## src/rtl/conv_accum.sv

```systemverilog
// Windowed accumulator: sums 2^WIN_LOG2 signed 9-bit samples, then presents the
// sum and floor-mean with a valid/ready handshake, optionally restarting back-to-back.
module conv_accum #(
   parameter int WIN_LOG2 = 3
) (
   input  logic                  clk,
   input  logic                  reset,
   input  logic                  ACC_iStart,
   input  logic                  ACC_iValid,
   input  logic [8:0]            ACC_iData,
   output logic                  ACC_oReady,
   input  logic                  ACC_iReady,
   output logic                  ACC_oValid,
   output logic [9+WIN_LOG2-1:0] ACC_oSum,
   output logic [8:0]            ACC_oMean,
   output logic [WIN_LOG2:0]     ACC_oCount
);

   localparam int SUM_W = 9 + WIN_LOG2;
   localparam int CNT_W = WIN_LOG2 + 1;
   localparam logic [CNT_W-1:0] LAST_IDX = CNT_W'((1 << WIN_LOG2) - 1);

   typedef enum logic [1:0] {
      IDLE    = 2'b00,
      ACCUM   = 2'b01,
      DONE    = 2'b10,
      ILLEGAL = 2'b11
   } state_t;

   state_t state, state_next;

   logic signed [SUM_W-1:0] acc;
   logic signed [SUM_W-1:0] sample_ext;
   logic signed [SUM_W-1:0] sum_next;
   logic signed [SUM_W-1:0] mean_full;
   logic accept;
   logic last;
   logic start_win;
   logic release_res;

   assign ACC_oReady  = (state == ACCUM);
   assign accept      = ACC_oReady & ACC_iValid;
   assign last        = accept && (ACC_oCount == LAST_IDX);
   assign release_res = (state == DONE) && ACC_iReady;
   assign start_win   = ((state == IDLE) && ACC_iStart) || (release_res && ACC_iStart);

   // Sign extension to SUM_W bits leaves no room for overflow over a full window.
   assign sample_ext = {{WIN_LOG2{ACC_iData[8]}}, ACC_iData};
   assign sum_next   = acc + sample_ext;
   assign mean_full  = sum_next >>> WIN_LOG2;

   // NOTE: sequential state uses non-blocking assignments so every register samples
   // pre-edge values; blocking here would create order-dependent simulation races.
   always_ff @(posedge clk or negedge reset) begin
      if (!reset) begin
         state <= IDLE;
      end else begin
         state <= state_next;
      end
   end

   // NOTE: state_next gets a default before the case so no path leaves it unassigned,
   // which would otherwise infer a latch.
   always_comb begin
      state_next = state;
      case (state)
         IDLE:    if (ACC_iStart) state_next = ACCUM;
         ACCUM:   if (last) state_next = DONE;
         DONE:    if (ACC_iReady) state_next = ACC_iStart ? ACCUM : IDLE;
         default: state_next = IDLE;
      endcase
   end

   always_ff @(posedge clk or negedge reset) begin
      if (!reset) begin
         acc        <= '0;
         ACC_oCount <= '0;
         ACC_oSum   <= '0;
         ACC_oMean  <= '0;
         ACC_oValid <= 1'b0;
      end else begin
         if (start_win) begin
            acc        <= '0;
            ACC_oCount <= '0;
         end else if (accept) begin
            acc        <= sum_next;
            ACC_oCount <= ACC_oCount + CNT_W'(1);
         end

         // Sum and mean are only loaded on the final accept, so they keep the
         // last result through IDLE and the following window.
         if (last) begin
            ACC_oSum   <= sum_next;
            ACC_oMean  <= mean_full[8:0];
            ACC_oValid <= 1'b1;
         end else if (release_res || (state == ILLEGAL)) begin
            ACC_oValid <= 1'b0;
         end
      end
   end

endmodule

```

## config.mk

```make
export PLATFORM = asap7
export DESIGN_NAME = conv_accum
export DESIGN_NICKNAME = d
export VERILOG_FILES = /design/src/rtl/conv_accum.sv
export SDC_FILE = /design/constraint.sdc
export NUM_CORES = 1
export LEC_CHECK = 0
export BUFFER_PORTS_ARGS = -buffer_cell BUFx2_ASAP7_75t_R
export CAP_MARGIN = 10
export CORE_UTILIZATION = 40
export CORNER = WC
export DETAILED_ROUTE_END_ITERATION = 8
export GPL_TIMING_DRIVEN = 0
export MAX_ROUTING_LAYER = M5
export PLACE_DENSITY = 0.68
export REMOVE_ABC_BUFFERS = 1
export SETUP_SLACK_MARGIN = 40.0
export SYNTH_ARGS = -nofsm -noshare
export SYNTH_HDL_FRONTEND = slang
export SYNTH_SLANG_ARGS = --single-unit
```

## constraint.sdc

```tcl
# times in ps, capacitances in fF
create_clock -name clk -period 550 [get_ports clk]
set_input_delay 82.5 -clock clk [delete_from_list [all_inputs] [get_ports clk]]
set_output_delay 82.5 -clock clk [all_outputs]
set_load 0.5 [all_outputs]
```

==> results of run 1 <==
-- registers in the layout, indices dropped and copies added (netlist names) --
signal,count
ACC_oSum,12
ACC_oValid,1
ACC_oCount,4
acc,12
state,2
-- how the worst min path moves through the flow --
stage | from | endpoint | cells past startpoint
4_1_cts | reset | acc[6] | 1
2_1_floorplan | reset | ACC_oCount[0] | 0
3_3_place_gp | acc[4] | acc[4] | 1
5_1_grt | reset | acc[6] | 1
6_report | reset | acc[5] | 1
3_5_place_dp | acc[4] | acc[4] | 1
-- cells in the mapped netlist (5+ instances only) --
| master | count | area share |
|---|---|---|
| AO32x1 | 6 | 0.020 |
| NOR2x1 | 7 | 0.018 |
| OA21x2 | 12 | 0.035 |
| AO21x1 | 23 | 0.058 |
| DFFASRHQNx1 | 31 | 0.34 |
| OR2x2 | 6 | 0.015 |
| NAND2x1 | 15 | 0.038 |
| OA211x2 | 8 | 0.027 |
| AND2x2 | 15 | 0.038 |
| AOI21x1 | 5 | 0.017 |
| BUFx2 | 21 | 0.044 |
| INVx1 | 39 | 0.049 |
| XNOR2x2 | 16 | 0.074 |
| AND3x1 | 10 | 0.025 |
| OAI21x1 | 5 | 0.017 |
-- logic make-up after synthesis --
family | after synthesis | synth area share
compound gates | 76 | 0.253
xor+xnor | 22 | 0.103
fa+ha+maj | 3 | 0.0135
buf+inv | 64 | 0.105
flops | 31 | 0.339
other cells | 1 | 0.00126
simple gates | 69 | 0.185
-- power by group through the flow --
stage | logic, mW | clock network (mW) | registers [mW]
2_1_floorplan | 0.182 | 0 | 0.110
3_3_place_gp | 0.224 | 0 | 0.112
3_5_place_dp | 0.226 | 0 | 0.113
4_1_cts | 0.231 | 0.0346 | 0.111
5_1_grt | 0.249 | 0.0361 | 0.111
6_report | 0.235 | 0.0337 | 0.109
-- area by class of cell --
type	instances	area, um^2	share of cell area
tie cells	31	1.36	0.0335
multi-input cells	170	19.4	0.480
well taps	68	1.98	0.0489
clock buffers	8	0.714	0.0176
repair buffers	49	3.57	0.0881
flip-flops and latches	31	11.8	0.290
inverters	39	1.71	0.0421
-- worst max-delay path, stage by stage, from the launching register on --
cell	delay (ps)
DFFASRHQNx1	98
INVx1	20
AND2x2	35
FAx1	46
MAJx2	50
MAJx2	46
AOI211x1	42
OR3x1	71
NAND3x1	31
AO31x2	35
-- per-layer routing --
metal	track usage	share of wire
M2	0.155	0.41
M7	-	0
M6	-	0
M3	0.123	0.46
M4	0.0238	0.089
M5	0.0223	0.039
-- per-stage QoR --
stage	cell area [um^2]	std cells
floorplan	34.1	271
CTS	40.1	390
global placement	39.0	379
finish	40.5	396
global route	40.5	396
detailed placement	39.0	379
-- repair_timing --
item,in CTS,in global routing
hold endpoints to repair,0,0
pin swaps,2,4
gates resized for setup,4,1
setup endpoints to repair,17,7
hold buffers,0,0
setup buffers,3,6
==> results by group, run 1 <==
Outcome
  – Run status: finished clean

CTS
  – Clock tree sinks: 31
  – H-tree depth: 2
  – Number of CTS-inserted buffers: 5
  – Clock transition at path regs: between 40 and 50 ps
  – CTS tree: done
  – Clock Latency Late Sink: around 76 ps
  – Root buffer cell: BUFx2
  – Max Root-Sink Buffers: 2

Floorplan
  – # rows: 34
  – Core area: 84.8 um^2
  – Die X: 11.3 um
  – Die Area: around 130 um^2
  – Initial core utilization: 0.409
  – Chip Height: between 10 and 15 um
  – Num ports: 41

Cells and area
  – P&R area growth vs syn: 16.9%
  – Most frequent cells in the layout: 56 x BUFx2, 39 x INVx1, 31 x DFFASRHQNx1, 31 x TIEHIx1, 22 x AO21x1
  – Layout Nets: 342
  – Share of cells above drive strength 1: 0.390
  – Number of diodes: 0
  – Post-layout util: 0.478
  – Most common cell after layout, fill and taps aside: BUFx2
  – Fillers: ~460

Global routing
  – GRT Util Overall: 0.0856
  – First-pass GRT wire length: 1060 um
  – Total gr overflow: 0
  – Largest net degree at the start of global routing: 32
  – Vias in the first global route: between 2000 and 2500

Logic synthesis
  – Yosys reg bits: 31
  – Post-Synthesis Cells: 266
  – Syn avg cell area: approximately 0.13 um^2
  – Synth Flop Type: DFFASRHQNx1
  – Area of the mapped netlist: about 35 um^2
  – Async SR Flop Fraction: 1.00
  – YS warnings: 1
  – Synth unique cells: 38
  – Seq/Total Area, Yosys: 0.339

Timing
  – Crit path time final: 504 ps
  – Slew at the pin with the worst max-slew slack: 213 ps
  – Post-route setup TNS: 0 ps
  – Final worst-path cycle share: 0.916
  – Final clock skew: around 8 ps
  – Final setup fails: 0
  – Max-slew headroom: 0.335
  – Final slew viol count: 0
  – Fin. Hold Viols: 0
  – Max Clock Freq: a little under 2 GHz
  – Worst setup margin: ~46 ps
  – RSZ-0062 raised after global routing: yes
  – Tightest hold margin: approximately 35 ps

Hold path
  – Worst hold path class: primary input to async pin

Power
  – Power Dens Cells: a little over 9000 nW/um^2
  – P_leak: 363 nW
  – Flop pwr share: 0.289
  – Comb pwr share: 0.622
  – Sw Pwr: 144 uW
  – VDD IR-drop max: 2230 uV
  – Total power: 378 uW
  – Sw frac: 0.381
  – Internal Pwr Total: between 200 and 250 uW
  – Share of power burned in the clock network: 0.089

Route
  – WL per Instance: between 1.5 and 2 um
  – M3 routed WL: between 200 and 300 um
  – Vias per std cell: just over 6
  – Iteration-0 DRC Markers: between 60 and 70
  – Final wirelength: between 600 and 700 um
  – Post-route ant nets: 0
  – Detail Route M4 WL: around 57 um
  – Via count: around 2400
  – Drc violations: 0
  – Pre-Repair DR Iteration Count: 3
  – Wire length on M2: 259 um

Setup path
  – CP Capture Type: register
  – Setup crit start kind: register
  – Setup crit end: ACC_oSum[10]
  – Reg-to-Reg Start: acc[0]
  – Reg2reg end: ACC_oSum[10]
  – Setup crit start: acc[0]
  – CP Data Arrival Time: around 550 ps
  – CP required: 597 ps
  – Max FO, Critical Path: 4
  – Reg2reg setup slack: ~46 ps
  – Critical path type: register to register
  – R2R cell count: 9

Placement
  – Pre-CTS WS: -72.3 ps
  – Port Buffer Count: 40
  – Routability cong.: around 0.55
  – DP Wirelength: 473 um

Flow run
  – Number of max-cap violations: 0
No activity file was read; power rests on OpenSTA's default activity.
==> run 2, diff against run 1 <==
--- a/config.mk
+++ b/config.mk
@@ -12,7 +12,7 @@
 export DETAILED_ROUTE_END_ITERATION = 8
 export GPL_TIMING_DRIVEN = 0
 export MAX_ROUTING_LAYER = M5
-export PLACE_DENSITY = 0.68
+export PLACE_DENSITY = 0.7
 export REMOVE_ABC_BUFFERS = 1
 export SETUP_SLACK_MARGIN = 40.0
 export SYNTH_ARGS = -nofsm -noshare
==> constraint.sdc (replaced) <==
# times in ps, capacitances in fF
create_clock -name clk -period 446 [get_ports clk]
set_input_delay 66.9 -clock clk [delete_from_list [all_inputs] [get_ports clk]]
set_output_delay 66.9 -clock clk [all_outputs]
set_load 0.5 [all_outputs]
==> results by group, run 2 (synthesis gave the netlist of run 1 again) <==
Global routing
  – Total gr overflow: 0
  – Largest net degree at the start of global routing: 32
  – First-pass GRT wire length: 1080 um
  – Vias in the first global route: roughly 2400
  – GRT Util Overall: 0.0853

CTS
  – Clock transition at path regs: roughly 47 ps
  – Clock tree sinks: 31
  – CTS tree: done
  – H-tree depth: 2
  – Post-CTS Hold Buffers: 0
  – Max Root-Sink Buffers: 2
  – Root buffer cell: BUFx2
  – Clock Latency Late Sink: just under 80 ps
  – Number of CTS-inserted buffers: 5

Placement
  – Number of placed cells counting well taps: ~380
  – Placed Area: around 39 um^2
  – DP Wirelength: around 480 um
  – Pre-CTS WS: -174 ps
  – Port Buffer Count: 40
  – Routability cong.: 0.559

Power
  – Total power: between 400 and 500 uW
  – P_leak: ~400 nW
  – Power Dens Cells: 11700 nW/um^2
  – VDD IR-drop max: roughly 2600 uV

Timing
  – Max-slew headroom: 0.319
  – RSZ-0062 raised after global routing: yes
  – Final worst-path cycle share: 1.08
  – Worst setup margin: -37.4 ps
  – Tightest hold margin: 23.2 ps
  – Final setup fails: 9
  – Final clock skew: roughly 8.1 ps
  – Post-route setup TNS: -202 ps
  – Max Clock Freq: 2.07 GHz
  – Crit path time final: roughly 480 ps
  – Slew at the pin with the worst max-slew slack: 218 ps
  – Fin. Hold Viols: 0
  – Final slew viol count: 0

Route
  – Via count: 2611
  – WL per Instance: ~1.6 um
  – Iteration-0 DRC Markers: 32
  – Drc violations: 0
  – Post-route ant nets: 0
  – Pre-Repair DR Iteration Count: 2
  – Vias per std cell: 6.26
  – Final wirelength: roughly 670 um

Setup path
  – Max FO, Critical Path: 4
  – R2R cell count: 9
  – Worst path cell trace: INVx1, AND2x2, FAx1, MAJx2, MAJx2, AOI211x1, OR3x1, AND4x1, AO221x1
  – Critical path's slowest cell: DFFASRHQNx1
  – Crit-path most repeated cell: MAJx2
  – CP Capture Type: register
  – Setup crit start kind: register
  – CP Data Arrival Time: about 530 ps
  – CP required: around 500 ps
  – CP peak stage delay: just over 100 ps
  – Critical path type: register to register

Cells and area
  – Layout Nets: 363
  – Final cell count without fillers: 417
  – Regs by FF count: ACC_oSum (12), acc (12), ACC_oCount (4)
  – Fin area: about 43 um^2
  – Post-layout util: 0.501
  – Most frequent cells in the layout: 69 x BUFx2, 38 x INVx1, 31 x DFFASRHQNx1, 31 x TIEHIx1, 22 x AO21x1
  – P&R area growth vs syn: 22.5%
  – Number of diodes: 0
  – Most common cell after layout, fill and taps aside: BUFx2
  – Share of cells above drive strength 1: 0.433

Floorplan
  – Num ports: between 40 and 50
  – Core area: around 85 um^2
  – Die X: ~11 um
  – Die Area: between 100 and 150 um^2
  – Initial core utilization: 0.409
  – Chip Height: 11.3 um
  – # rows: 34

Hold path
  – Worst hold path class: primary input to async pin

Outcome
  – Failing checks: negative setup slack
  – Run status: finished, violations left

Flow run
  – Number of max-cap violations: 0
run 2: changes by cell type in the layout (fill, tap and decap cells not counted), sizes merged:
cell | before | now
BUF | 57 | 78
run 2: final timing paths:
kind / end / slack, ps / from
min in group clk: state[1] / 30 / ACC_iReady
hold reg to reg: ACC_oSum[8] / 102 / ACC_oSum[8]
setup / recovery: acc[10] / -37 / acc[0]
max in group asynchronous: acc[8] / 369 / reset
hold / removal: acc[11] / 23 / reset
setup reg to reg: acc[10] / -37 / acc[0]
run 2: timing repair:
item,4_1_cts,5_1_grt
pin swaps,10,11
setup buffers,20,10
gates cloned,0,0
gates resized for setup,11,2
endpoints found under the setup margin,28,22
run 2: routing by layer:
layer | up-vias | wire (um) | GRT usage | part of all wire
M4 | 34 | 60 | 0.0244 | 0.090
M5 | 0 | 23 | 0.0200 | 0.034
M7 | - | 0 | - | 0
M3 | 123 | 338 | 0.134 | 0.51
M1 | 1015 | - | - | -
M2 | 1439 | 245 | 0.141 | 0.37
M6 | 0 | 0 | - | 0
run 2: area by class of cell:
class / instances / area [um^2]
Sequential cell: 31 / 11.8
Clock buffer: 8 / 0.714
Multi-Input combinational cell: 170 / 19.6
Timing Repair Buffer: 70 / 5.34
Tie cell: 31 / 1.36
Inverter: 39 / 1.72
Fill cell: 475 / 42.3
Tap cell: 68 / 1.98
run 2: critical path: cells and delay by family, from the launching register on:
kind	cells	cell delay, ps
buf+inv	1	25
simple gates	3	138
flops	1	104
compound gates	2	67
fa+ha+maj	3	122
run 2: power breakdown:
group,switching (mW),internal (mW),total (mW)
sequential,0.0200,0.108,0.128
combinational,0.144,0.182,0.327
clock,0.0222,0.0196,0.0418
total,0.186,0.310,0.497
==> run 3, diff against run 2 <==
--- a/config.mk
+++ b/config.mk
@@ -12,7 +12,6 @@
 export DETAILED_ROUTE_END_ITERATION = 8
 export GPL_TIMING_DRIVEN = 0
 export MAX_ROUTING_LAYER = M5
-export PLACE_DENSITY = 0.7
 export REMOVE_ABC_BUFFERS = 1
 export SETUP_SLACK_MARGIN = 40.0
 export SYNTH_ARGS = -nofsm -noshare
==> constraint.sdc (replaced) <==
# times in ps, capacitances in fF
create_clock -name clk -period 545 [get_ports clk]
set_input_delay 81.75 -clock clk [delete_from_list [all_inputs] [get_ports clk]]
set_output_delay 81.75 -clock clk [all_outputs]
set_load 0.5 [all_outputs]
==> results by group, run 3 (synthesis gave the netlist of run 1 again) <==
Setup path
  – Critical path buffer and inverter count: 1
  – Setup crit start kind: register
  – Reg2reg end: ACC_oSum[10]
  – Worst path cell trace: INVx1, AND2x2, FAx1, MAJx2, MAJx2, AOI211x1, OR3x1, NAND3x1, AO31x2
  – Max FO, Critical Path: 4
  – Reg2reg setup slack: approximately 46 ps
  – CP peak stage delay: about 100 ps
  – Critical path's slowest cell: DFFASRHQNx1
  – R2R cell count: 9
  – CP Capture Type: register
  – CP required: 595 ps
  – Crit-path most repeated cell: MAJx2
  – Critical path type: register to register
  – CP Data Arrival Time: ~550 ps
  – Critical path's top delay family: simple AND/OR/NAND/NOR gates
  – Reg-to-Reg Start: acc[0]

Global routing
  – Total gr overflow: 0
  – Grt M4 use: 0.0209
  – Largest net degree at the start of global routing: 32
  – Gr busiest metal: M2
  – GRT Util Overall: 0.0846
  – Vias in the first global route: roughly 2300
  – M2 Usage GRT: 0.149
  – First-pass GRT wire length: about 1100 um
  – M3 Usage GRT: 0.128

Floorplan
  – Chip Height: roughly 11 um
  – Initial core utilization: 0.409
  – Num ports: 41
  – Die X: 11.3 um
  – Die Area: about 130 um^2
  – # rows: 34
  – Core area: 84.8 um^2

Power
  – VDD IR-drop max: approximately 2400 uV
  – Comb pwr share: 0.618
  – Flop pwr share: 0.290
  – Share of power burned in the clock network: 0.092
  – Power Dens Cells: between 9000 and 10000 nW/um^2
  – Internal Pwr Total: between 200 and 250 uW
  – Sw Pwr: 149 uW
  – Sw frac: 0.389
  – P_leak: roughly 360 nW

Cells and area
  – Most frequent cells in the layout: 52 x BUFx2, 39 x INVx1, 31 x DFFASRHQNx1, 31 x TIEHIx1, 22 x AO21x1
  – Multi-input combinational cell area: 19.6 um^2
  – Number of diodes: 0
  – Layout Nets: 340
  – P&R area growth vs syn: 16.8%
  – Final cell count without fillers: between 300 and 400
  – FF/Latch Area: 11.8 um^2
  – Share of cells above drive strength 1: 0.387
  – Most common cell after layout, fill and taps aside: BUFx2
  – Post-layout util: 0.478
  – Regs by FF count: ACC_oSum (12), acc (12), ACC_oCount (4)
  – Fillers: 471

CTS
  – Post-CTS Hold Buffers: 0
  – Max Root-Sink Buffers: 2
  – H-tree depth: 2
  – Root buffer cell: BUFx2
  – CTS tree: done
  – Number of CTS-inserted buffers: 5
  – Clock Latency Late Sink: between 70 and 80 ps
  – Clock tree sinks: 31
  – Clock transition at path regs: 53 ps

Placement
  – Routability cong.: between 0.5 and 0.6
  – Number of placed cells counting well taps: about 380
  – DP Wirelength: between 400 and 500 um
  – Port Buffer Count: 40

Hold path
  – Worst hold path class: primary input to async pin

Route
  – Vias per std cell: about 6.4
  – Iteration-0 DRC Markers: between 100 and 150
  – Pre-Repair DR Iteration Count: 3
  – Post-route ant nets: 0
  – Final wirelength: about 670 um
  – Via count: ~2500
  – Drc violations: 0
  – WL per Instance: approximately 1.7 um

Timing
  – Final worst-path cycle share: 0.916
  – Crit path time final: about 500 ps
  – Final setup fails: 0
  – RSZ-0062 raised after global routing: yes
  – Max Clock Freq: 2.00 GHz
  – Final clock skew: 9.68 ps
  – Max-slew headroom: 0.318
  – Slew at the pin with the worst max-slew slack: between 200 and 250 ps
  – Fin. Hold Viols: 0
  – Final slew viol count: 0
  – Tightest hold margin: 33.5 ps

Outcome
  – Run status: finished clean

Flow run
  – Number of max-cap violations: 0
run 3: how the worst max path moves through the flow:
stage / from / slack, ps / depth (start not counted) / to
5_1_grt: acc[0] / 29 / 9 / ACC_oSum[10]
3_3_place_gp: state[0] / -78 / 7 / ACC_oSum[11]
6_report: acc[0] / 46 / 9 / ACC_oSum[10]
2_1_floorplan: state[0] / -12 / 7 / ACC_oSum[11]
4_1_cts: state[0] / 38 / 7 / ACC_oSum[11]
3_5_place_dp: state[0] / -85 / 7 / ACC_oSum[11]
run 3: timing repair:
item / in CTS / in global routing
pin swaps: 2 / 2
gates resized for setup: 4 / 2
setup buffers: 3 / 4
endpoints found under the setup margin: 17 / 7
run 3: power by group through the flow:
stage	Clock (mW)	Sequential (mW)	Combinational (mW)
finish	0.0354	0.111	0.237
global route	0.0381	0.113	0.249
CTS	0.0367	0.112	0.232
detailed placement	0	0.114	0.228
global placement	0	0.114	0.227
floorplan	0	0.111	0.183
run 3: area by class of cell:
class	count	area share
tie	31	0.0335
timing repair buffer	47	0.0846
tap	68	0.0489
clock inverter	2	0.00432
inverter	39	0.0421
sequential	31	0.290
multi-input combinational	170	0.483
clock buffer	6	0.0140
run 3: worst register-to-register path: stages (launching register included):
cell         delay [ps]
DFFASRHQNx1         102
INVx1                23
AND2x2               36
FAx1                 43
MAJx2                49
MAJx2                40
AOI211x1             37
OR3x1                70
NAND3x1              38
AO31x2               34
run 3: layer usage:
metal	part of all wire	up-vias	routed length (um)
M3	0.48	127	319
M1	-	970	-
M6	0	0	0
M4	0.078	30	52
M5	0.036	0	24
M2	0.40	1414	269
M7	0	-	0
run 3: through the flow:
step	power [mW]	cell area (um^2)	setup slack, ps	TNS, ps
after CTS	0.381	40.1	38.2	0
after global routing	0.400	40.5	29.1	0
after detailed placement	0.343	39.0	-84.7	-247
after floorplan	0.294	34.1	-11.7	-11.7
final	0.383	40.5	45.7	0
after global placement	0.341	39.0	-77.9	-183
